--- src/rtl/id_ex_pipe_stage_if.sv ---
// Ready/valid bundle carrying a control word and a data word between pipeline stages.
// master drives valid/ctl/data, slave drives ready.
interface id_ex_pipe_stage_if #(
    parameter int CTL_W  = 9,
    parameter int DATA_W = 144
);
    logic              valid;
    logic              ready;
    logic [CTL_W-1:0]  ctl;
    logic [DATA_W-1:0] data;

    modport master (output valid, output ctl, output data, input ready);
    modport slave  (input valid, input ctl, input data, output ready);
endinterface

--- src/rtl/id_ex_pipe_stage.sv ---
// Ready/valid pipeline register (ID/EX and later boundaries) with optional skid entry,
// flush/bubble insertion and a saturating stall counter.
//   state | meaning
//   EMPTY | nothing held, out_valid=0
//   ONE   | main entry M valid, skid entry S empty
//   FULL  | M and S valid, in_ready=0 (only reachable with SKID=1)
module id_ex_pipe_stage #(
    parameter int CTL_W  = 9,
    parameter int DATA_W = 144,
    parameter int SKID   = 1,
    parameter int CNT_W  = 16
) (
    input  logic               clk,
    input  logic               rst,
    id_ex_pipe_stage_if.slave  up,
    id_ex_pipe_stage_if.master dn,
    input  logic               flush,
    input  logic               clr_cnt,
    output logic [CNT_W-1:0]   stall_cnt
);
    typedef enum logic [1:0] {EMPTY = 2'd0, ONE = 2'd1, FULL = 2'd2} state_t;

    state_t            state;
    state_t            state_nx;
    logic [CTL_W-1:0]  m_ctl;
    logic [CTL_W-1:0]  s_ctl;
    logic [DATA_W-1:0] m_data;
    logic [DATA_W-1:0] s_data;
    logic              m_valid;
    logic              xfer_in;
    logic              load_m_in;
    logic              load_m_s;
    logic              load_s_in;

    assign m_valid = (state != EMPTY);

    // With a skid entry, ready comes straight from a flop; without it, ready looks at downstream.
    assign up.ready = (SKID != 0) ? (state != FULL) : (!m_valid || dn.ready);
    assign xfer_in  = up.valid && up.ready;

    always_ff @(posedge clk or posedge rst) begin
        if (rst) state <= EMPTY;
        else     state <= state_nx;
    end

    always_comb begin
        state_nx = state;
        if (flush) begin
            state_nx = EMPTY;
        end else begin
            case (state)
                EMPTY: if (xfer_in) state_nx = ONE;
                ONE: begin
                    if (xfer_in && !dn.ready)      state_nx = FULL;
                    else if (!xfer_in && dn.ready) state_nx = EMPTY;
                end
                FULL:    if (dn.ready) state_nx = ONE;
                default: state_nx = EMPTY;
            endcase
        end
    end

    always_comb begin
        load_m_in = 1'b0;
        load_m_s  = 1'b0;
        load_s_in = 1'b0;
        dn.valid  = m_valid;
        dn.ctl    = m_valid ? m_ctl : '0;
        dn.data   = m_data;
        if (!flush) begin
            case (state)
                EMPTY: load_m_in = xfer_in;
                ONE: begin
                    load_m_in = xfer_in && dn.ready;
                    load_s_in = xfer_in && !dn.ready;
                end
                FULL:    load_m_s = dn.ready;
                default: ;
            endcase
        end
    end

    always_ff @(posedge clk or posedge rst) begin
        if (rst) begin
            m_ctl  <= '0;
            m_data <= '0;
            s_ctl  <= '0;
            s_data <= '0;
        end else begin
            if (load_m_in) begin
                m_ctl  <= up.ctl;
                m_data <= up.data;
            end else if (load_m_s) begin
                m_ctl  <= s_ctl;
                m_data <= s_data;
            end
            if (load_s_in) begin
                s_ctl  <= up.ctl;
                s_data <= up.data;
            end
        end
    end

    always_ff @(posedge clk or posedge rst) begin
        if (rst)
            stall_cnt <= '0;
        else if (clr_cnt)
            stall_cnt <= '0;
        else if (m_valid && !dn.ready && (stall_cnt != {CNT_W{1'b1}}))
            stall_cnt <= stall_cnt + 1'b1;
    end
endmodule

--- src/flat_wrapper.sv ---
// flat-port wrapper written by rule: the top's interface ports become plain ports
module id_ex_pipe_stage_flat 
#(
    parameter int CTL_W  = 9,
    parameter int DATA_W = 144,
    parameter int SKID   = 1,
    parameter int CNT_W  = 16
)
  (clk, rst, flush, clr_cnt, stall_cnt, up_valid, up_ctl, up_data, up_ready, dn_valid, dn_ctl, dn_data, dn_ready);
  id_ex_pipe_stage_if #(.CTL_W(CTL_W), .DATA_W(DATA_W)) up_i ();
  id_ex_pipe_stage_if #(.CTL_W(CTL_W), .DATA_W(DATA_W)) dn_i ();
  input  logic clk;
  input  logic rst;
  input  logic flush;
  input  logic clr_cnt;
  output logic [CNT_W-1:0] stall_cnt;
  input wire logic [$bits(up_i.valid)-1:0] up_valid;
  input wire logic [$bits(up_i.ctl)-1:0] up_ctl;
  input wire logic [$bits(up_i.data)-1:0] up_data;
  output wire logic [$bits(up_i.ready)-1:0] up_ready;
  output wire logic [$bits(dn_i.valid)-1:0] dn_valid;
  output wire logic [$bits(dn_i.ctl)-1:0] dn_ctl;
  output wire logic [$bits(dn_i.data)-1:0] dn_data;
  input wire logic [$bits(dn_i.ready)-1:0] dn_ready;
  assign up_i.valid = up_valid;
  assign up_i.ctl = up_ctl;
  assign up_i.data = up_data;
  assign up_ready = up_i.ready;
  assign dn_valid = dn_i.valid;
  assign dn_ctl = dn_i.ctl;
  assign dn_data = dn_i.data;
  assign dn_i.ready = dn_ready;
  id_ex_pipe_stage #(.CTL_W(CTL_W), .DATA_W(DATA_W), .SKID(SKID), .CNT_W(CNT_W)) u_core (.clk(clk), .rst(rst), .up(up_i), .dn(dn_i), .flush(flush), .clr_cnt(clr_cnt), .stall_cnt(stall_cnt));
endmodule
--- config.mk ---
export PLATFORM = ihp-sg13g2
export DESIGN_NAME = id_ex_pipe_stage_flat
export DESIGN_NICKNAME = d
export VERILOG_FILES = /design/src/rtl/id_ex_pipe_stage_if.sv /design/src/rtl/id_ex_pipe_stage.sv /design/src/flat_wrapper.sv
export SDC_FILE = /design/constraint.sdc
export NUM_CORES = 1
export LEC_CHECK = 0
export ABC_AREA = 1
export BUFFER_PORTS_ARGS = -buffer_cell sg13g2_buf_4
export CORE_AREA = 24 24 341 186
export DETAILED_ROUTE_END_ITERATION = 10
export DIE_AREA = 0 0 365 210
export PLACE_DENSITY = 0.87
export SKIP_CTS_REPAIR_TIMING = 1
export SLEW_MARGIN = 10
export SYNTH_ARGS = -nofsm -noshare
export SYNTH_HDL_FRONTEND = slang
export SYNTH_SLANG_ARGS = --single-unit
--- constraint.sdc ---
create_clock -name clk -period 7.03 [get_ports clk]
set_input_delay 1.0545 -clock clk [delete_from_list [all_inputs] [get_ports clk]]
set_output_delay 1.0545 -clock clk [all_outputs]
set_load 0.005 [all_outputs]
==> results of run 1 <==
[stage by stage]
step	util	total power, µW
floorplan	-	4150
global placement	0.590	4670
detailed placement	0.590	4730
CTS	0.642	6470
global route	0.642	6660
finish	0.642	6450
[worst register-to-register path: cells and delay by family, from the launching register on]
kind          cells  stage delay [ns]
flops             1             0.25
simple gates     10             1.63
buf+inv           2             0.40
[Yosys cell counts]
library cell | number | area (µm²)
dfrbpq_1 | 324 | 15900
inv_1 | 177 | 963
o21ai_1 | 156 | 1420
a22oi_1 | 154 | 1670
mux2_1 | 152 | 2760
buf_1 | 73 | 530
nor2_1 | 35 | 254
nand2_2 | 23 | 250
nand2_1 | 19 | 138
nand3_1 | 17 | 154
nor3_1 | 15 | 136
a21oi_1 | 5 | 45.4
nand4_1 | 3 | 32.7
nor3_2 | 3 | 49.0
buf_4 | 1 | 14.5
buf_8 | 1 | 23.6
nor2b_1 | 1 | 9.07
nor4_1 | 1 | 10.9
[where the power goes]
group	switching, µW	internal, µW
sequential	267	3450
combinational	393	601
clock	556	1180
total	1220	5230
[placed cells by master (no fill, tap or decap)]
cell type,count
nor2_1,35
a21oi_1,5
nor4_1,1
nand2_1,19
nand2_2,23
inv_1,177
nor2b_1,1
dfrbpq_1,324
nor3_1,15
a22oi_1,154
inv_4,1
mux2_1,152
nor3_2,3
buf_1,156
nand3_1,17
o21ai_1,156
buf_4,329
buf_16,57
nand4_1,3
[final timing paths]
path                       slack (ns)  depth (start not counted)                   to                start
max                              4.24                         11   u_core.s_data[102]             up_valid
min reg2reg                      0.29                          2    u_core.s_data[84]    u_core.s_data[84]
max in group asynchronous        4.29                          9    u_core.s_data[71]                  rst
min in group asynchronous        1.12                          2    u_core.s_data[15]                  rst
max reg2reg                      4.61                         12  u_core.stall_cnt[8]  u_core.stall_cnt[1]
min                              0.29                          2    u_core.s_data[84]    u_core.s_data[84]
[registers in the layout, summed over array words and instances, names as in the netlist]
| name | flops |
|---|---|
| u_core.dn.data | 144 |
| u_core.s_ctl | 9 |
| u_core.m_ctl | 9 |
| u_core.stall_cnt | 16 |
| u_core.s_data | 144 |
| u_core.state | 2 |
[layout make-up]
class / count / area, µm² / share of cell area
Clock buffer: 57 / 2590 / 0.0801
Clock inverter: 1 / 10.9 / 0.000337
Inverter: 177 / 963 / 0.0299
Multi-Input combinational cell: 584 / 6930 / 0.215
Sequential cell: 324 / 15900 / 0.492
Timing Repair Buffer: 485 / 5910 / 0.183
[cell families after synthesis]
kind of cell           synth area share
AOI/OAI and AO/OA                 0.129
DFF                               0.652
muxes                             0.113
and+or+nand+nor                  0.0425
buffers and inverters            0.0629
[routing by layer]
metal   up-vias  GRT usage
Metal1     5189          -
Metal2     5042      0.231
Metal3      284      0.155
Metal4        2    0.00198
Metal5        -          0
==> results.cfg, run 1 <==
[status]
status = finished, final reports clean

[cts]
cts_buffer_depth = 3
clock_sinks = 324
h-tree-depth = 3
clk_pin_slew_ns = 0.02
cts_made_buffers = 50
cts-root-buf = buf_16
clkLatencyLatePin_ns = 0.27
cts_tree = done

[die]
chipHeight_um = 210
tap_cells = 0
coreArea_mm2 = 0.0503
ios = 330
start_util = 0.484
die_area_mm2 = 0.0767
die_x_um = 365
fp-row-count = 42

[setup_path]
crit_slowest_cell = buf_1
path_cells = buf_4, inv_1, nor3_1, nand2_1, buf_1, buf_1, buf_1, buf_1, buf_1, buf_1, mux2_1
worst-path-buf-inv = 8
cp_top_family = buffers and inverters
arrival_ns = 2.94
max_stage_delay_ns = 0.23
crit_required_ns = 7.18
crit_type = in -> reg
crit_top_cell = buf_1
end_kind = flop
path_max_fanout = 8
startpoint_type = primary input

[logic_synthesis]
ys_types = 18
netlist_instances = 1160
syn-cell-area_mm2 = 0.0243
ys_seq_elements = 324
ys.warnings.count = 1
syn-num-nets = 1319
synth_area_per_cell_um2 = 21.0
yosysSeqAreaShare = 0.652

[final_layout]
nFillCells = 2212
nets = 1781
syn_to_final_growth_pct = 32.6
postLayoutCellArea_mm2 = 0.0323
num_antenna_cells = 0
drive_gt1_frac = 0.254
instances_no_fill = 1628

[detailed_routing]
routed_wl_um = 56900
wl_metal2_um = 30100
top_layer = Metal5
drtIter0Drc = 698
dr_wl_metal3_um = 25100
postRouteAntennaNets = 0
routed_via_density = 6.46
drt_pass1_iterations = 5
drc_errors = 0
vias = 10500
wl_per_cell_um = 34.9
dr_wl_metal4_um = 1580

[grt]
grt_pass1_vias = 11200
grtUsageTotal = 0.0951
antenna_found_initial = 0
grt_first_pass_wirelength_um = 85600
grt_max_degree = 9
grt-ovfl-total = 0

[placed_design]
place_congestion = 0.555
place_ws_ns = 3.97
numPlacedInstances = 1570
placed_cell_area_mm2 = 0.0297
place.port_buffers = 329
place.detailed.hpwl_um = 45400

[run]
drv_cap = 0

[timing]
rsz0062_at_grt = false
finalCritPeriodShare = 0.397
worst_slack_ns = 4.24
clock-skew-final_ns = 0.00469
setup_tns_ns = 0
setup_violations = 0
worst_slew_pin_slew_ns = 0.390
relSlewSlack = 0.844
holdWs_ns = 0.289
finalMaxSlewViolations = 0
layout_min_cycle_time_ns = 2.79
fmax_mhz = 358
hold_viol = 0
drv_fanout = 0

[worst_hold_path]
min_path_type = reg -> reg

[power]
p_per_area_mw_per_mm2 = 200
power.leakage_uw = 1.43
vdd.ir_drop.worst_uv = 1920
(Power assumes the default switching activity.)
==> inputs of run 2 (changes only) <==
CORE_AREA = 24 24 326 179   (was 24 24 341 186)
DIE_AREA = 0 0 350 203   (was 0 0 365 210)
PLACE_DENSITY = 0.9   (was 0.87)
clock period = 2.9 ns   (was 7.03 ns; I/O delays follow)
==> results.cfg, run 2 (synthesized netlist as in run 1, its figures left out) <==
[power]
seqPwrFrac = 0.575
vdd.ir_drop.worst_uv = 4200
p_sw_uw = 3040
clock_power_share = 0.268
p_per_area_mw_per_mm2 = 485
power.leakage_uw = 1.16
p_int_uw = 12700
comb_power_share = 0.157
swShare = 0.193

[setup_path]
path_max_fanout = 8
startpoint_type = flop
end_kind = flop
reg2reg_depth = 12
crit_type = reg -> reg
rrSetupSlack_ns = 0.65
crit_required_ns = 3.05
arrival_ns = 2.40

[die]
start_util = 0.533
tap_cells = 0
chipHeight_um = 203
ios = 330
coreArea_mm2 = 0.0457
die_x_um = 350
fp-row-count = 40
die_area_mm2 = 0.0711

[final_layout]
final_common_cell = buf_4
layout_common_cells = buf_4 (331), dfrbpq_1 (324), inv_1 (176)
multi_input_area_mm2 = 0.00693
drive_gt1_frac = 0.259
nFillCells = 1737
num_antenna_cells = 0
regArea_mm2 = 0.0159
syn_to_final_growth_pct = 33.3
nets = 1793

[timing]
rsz0062_at_grt = false
holdWs_ns = 0.300
fmax_mhz = 445
clock-skew-final_ns = 0.00414
finalCritPeriodShare = 0.775
relSlewSlack = 0.810
hold_viol = 0
worst_slew_pin_slew_ns = 0.476
setup_violations = 0
worst_slack_ns = 0.652
drv_fanout = 0
layout_min_cycle_time_ns = 2.25
finalMaxSlewViolations = 0
setup_tns_ns = 0

[grt]
grtUsageTotal = 0.108
grt-ovfl-total = 0
grt_max_degree = 9
antenna_found_initial = 0
grt_first_pass_wirelength_um = 90000
grt_pass1_vias = 11500

[cts]
cts-root-buf = buf_16
clock_sinks = 324
clk_pin_slew_ns = 0.02
cts_made_buffers = 50
clkLatencyLatePin_ns = 0.27
cts_buffer_depth = 3
h-tree-depth = 3
cts_tree = done

[detailed_routing]
postRouteAntennaNets = 0
wl_per_cell_um = 37.1
vias = 10900
drc_errors = 0
routed_wl_um = 60900
drt_pass1_iterations = 5
routed_via_density = 6.63
drtIter0Drc = 739

[placed_design]
place.port_buffers = 329
place.detailed.hpwl_um = 46400
place_ws_ns = 0.739
place_congestion = 0.582

[status]
status = finished, final reports clean

[worst_hold_path]
holdPathStages = 2
min_path_type = reg -> reg

[run]
drv_cap = 0
[run 2: changes by cell type in the layout (fill, tap and decap cells not counted), sizes merged]
cell,previous run,this run
buf,542,554
[run 2: stage by stage]
stage          instance area (µm²)   util  cells  total power, µW
2_1_floorplan                24300      -   1160             9950
5_1_grt                      32400  0.710   1640            16200
6_report                     32400  0.710   1640            15700
3_5_place_dp                 29800  0.654   1582            11500
3_3_place_gp                 29800  0.654   1582            11300
4_1_cts                      32400  0.710   1640            15800
[run 2: path summary, 6_finish.rpt]
| kind | from | endpoint |
|---|---|---|
| max | u_core.stall_cnt[0] | u_core.stall_cnt[6] |
| min | u_core.dn.data[81] | u_core.dn.data[81] |
| max reg2reg | u_core.stall_cnt[0] | u_core.stall_cnt[6] |
| min reg2reg | u_core.dn.data[81] | u_core.dn.data[81] |
| max in group asynchronous | rst | u_core.dn.data[11] |
| min in group asynchronous | rst | u_core.stall_cnt[14] |
[run 2: power groups by stage]
stage               Sequential (µW)  Clock [µW]  Combinational (µW)
floorplan                      8830           0                1120
global placement               8970           0                2350
detailed placement             9040           0                2440
CTS                            9030        4230                2500
global route                   9150        4390                2680
finish                         9040        4220                2470
[run 2: critical path, stage by stage, from the launching register on]
cell      delay [ns]
dfrbpq_1        0.25
nand2_2         0.09
nor3_2          0.15
nand4_1         0.23
nor3_2          0.20
nand4_1         0.27
nor3_2          0.16
nand3_1         0.15
nand2_2         0.06
buf_1           0.16
buf_1           0.21
nand3_1         0.15
nand2_2         0.06
[run 2: layout make-up]
type	count	share of cell area
clock inverters	1	0.000336
flip-flops and latches	324	0.489
multi-input cells	584	0.214
repair buffers	497	0.187
inverters	177	0.0299
clock buffers	57	0.0797
[run 2: layer usage]
metal | wire [µm] | track usage
Metal5 | 19 | 0
Metal4 | 1510 | 0.00167
Metal3 | 27100 | 0.176
Metal2 | 32300 | 0.265
==> inputs of run 3 (changes only) <==
ABC_AREA = 0   (was 1)
CORE_AREA = 24 24 325 178   (was 24 24 326 179)
DIE_AREA = 0 0 349 202   (was 0 0 350 203)
clock period = 2.35 ns   (was 2.9 ns; I/O delays follow)
==> results.cfg, run 3 <==
[status]
status = finished, final reports clean

[logic_synthesis]
synth_top_flop_cell = dfrbpq_1
yosysMostFrequentCell = dfrbpq_1
syn-num-nets = 1268
yosysSeqAreaShare = 0.657
yosysTopAreaCellShare = 0.657
netlist_instances = 1109
synth_area_leaders = dfrbpq_1 (66%), mux2_1 (12%), nand2_1 (9.3%), a22oi_1 (6.8%), buf_2 (1.1%)
ys.warnings.count = 1
ys_types = 31
syn-cell-area_mm2 = 0.0242
synth_area_per_cell_um2 = 21.8
yosysTopAreaCell = dfrbpq_1
ys_top_cells_by_count = dfrbpq_1 (324), nand2_1 (311), mux2_1 (156)
ys_seq_elements = 324

[grt]
grt-ovfl-total = 0
antenna_found_initial = 0
grt_max_degree = 9
grt_first_pass_wirelength_um = 86500
grtUsageTotal = 0.104
grt_pass1_vias = 11100

[detailed_routing]
postRouteAntennaNets = 0
drt_pass1_iterations = 4
dr_wl_metal3_um = 26300
dr_wl_metal4_um = 1210
drtIter0Drc = 542
wl_per_cell_um = 36.4
routed_wl_um = 57900
wl_metal2_um = 30300
vias = 10400
drc_errors = 0
routed_via_density = 6.51

[die]
coreArea_mm2 = 0.0455
fp-row-count = 40
tap_cells = 0
die_x_um = 349
start_util = 0.531
chipHeight_um = 202
die_area_mm2 = 0.0705
ios = 330

[setup_path]
setup.worst_path.start = u_core.state[1]
crit_slowest_cell = nor3_1
critPathCapture = u_core.dn.data[36]
crit_type = reg -> reg
r2r-start = u_core.state[1]
max_stage_delay_ns = 0.34
startpoint_type = flop
reg2reg_depth = 8
rrSetupSlack_ns = 0.48
timing.rr.end = u_core.dn.data[36]
arrival_ns = 2.02
path_cells = nand2b_1, nor3_1, buf_2, buf_1, buf_1, buf_1, a22oi_1, nand2_1
path_max_fanout = 8
crit_top_cell = buf_1
crit_required_ns = 2.50
end_kind = flop

[power]
p_per_area_mw_per_mm2 = 508
power.leakage_uw = 1.17
vdd.ir_drop.worst_uv = 6520

[timing]
worst_slack_ns = 0.478
clock-skew-final_ns = 0.00650
drv_fanout = 0
rsz0062_at_grt = false
hold_viol = 0
setup_tns_ns = 0
finalMaxSlewViolations = 0
layout_min_cycle_time_ns = 1.87
setup_violations = 0
relSlewSlack = 0.844
fmax_mhz = 534
worst_slew_pin_slew_ns = 0.392
finalCritPeriodShare = 0.796

[final_layout]
nets = 1744
syn_to_final_growth_pct = 33.0
layout_common_cells = buf_4 (332), dfrbpq_1 (324), nand2_1 (311)
multi_input_area_mm2 = 0.00758
drive_gt1_frac = 0.256
postLayoutCellArea_mm2 = 0.0321
nFillCells = 1750
num_antenna_cells = 0
final_common_cell = buf_4
regArea_mm2 = 0.0159

[cts]
cts_buffer_depth = 3
cts-root-buf = buf_16
h-tree-depth = 3
clk_pin_slew_ns = 0.02
cts_tree = done
clkLatencyLatePin_ns = 0.27
cts_made_buffers = 50
clock_sinks = 324

[worst_hold_path]
min_path_type = in -> reg

[placed_design]
place.port_buffers = 329
place.detailed.hpwl_um = 44500
placed_cell_area_mm2 = 0.0296
place_ws_ns = 0.338
place_congestion = 0.590

[run]
drv_cap = 0
## run 3: changes by cell type after synthesis, moves of 10 or more
cell and change:
nand2_1 +292, inv_1 -170, o21ai_1 -154, buf_1 -39
buf_2 +29, nand2_2 -23, nor2_1 -14, nand3_1 -13
and2_1 +10
## run 3: worst min path at each step
stage,startpoint,to,cells after the start
detailed placement,u_core.m_ctl[3],u_core.m_ctl[3],2
global route,flush,u_core.state[0],2
CTS,flush,u_core.state[0],2
floorplan,u_core.m_ctl[0],u_core.m_ctl[0],2
finish,flush,u_core.state[0],2
global placement,u_core.m_ctl[4],u_core.m_ctl[4],2
## run 3: cell families after synthesis
family | synth area share
buffers and inverters | 0.0297
AOI/OAI and AO/OA | 0.0715
xor gates and xnor gates | 0.00300
and+or+nand+nor | 0.122
muxes | 0.117
DFF | 0.657
## run 3: routing by layer
layer   part of all wire  global-route usage
Metal5            0.0026            0.000916
Metal4             0.021             0.00119
Metal3              0.45               0.174
Metal2              0.52               0.249
## run 3: metrics by stage
stage / util / cells / power, µW / hold slack (ns)
after detailed placement: 0.649 / 1533 / 11100 / 0.281
after CTS: 0.706 / 1591 / 16400 / 0.188
after global placement: 0.649 / 1533 / 11100 / 0.277
after floorplan: - / 1109 / 10100 / 0.265
after global routing: 0.706 / 1591 / 16800 / 0.185
final: 0.706 / 1591 / 16300 / 0.224
## run 3: worst max-delay path, delay by kind of cell (launching register included)
family | cells | cell delay [ns]
DFF | 1 | 0.20
and+or+nand+nor | 3 | 0.55
AOI/OAI and AO/OA | 1 | 0.16
buffers and inverters | 4 | 0.83
## run 3: area by class of cell
class	instances	area share
multi-input cells	704	0.236
inverters	7	0.00135
clock inverters	1	0.000339
clock buffers	57	0.0804
repair buffers	498	0.188
flip-flops and latches	324	0.494
## run 3: power breakdown
| part | switching [µW] | internal, µW |
|---|---|---|
| clock network | 1650 | 3530 |
| registers | 473 | 8990 |
| logic | 650 | 1020 |
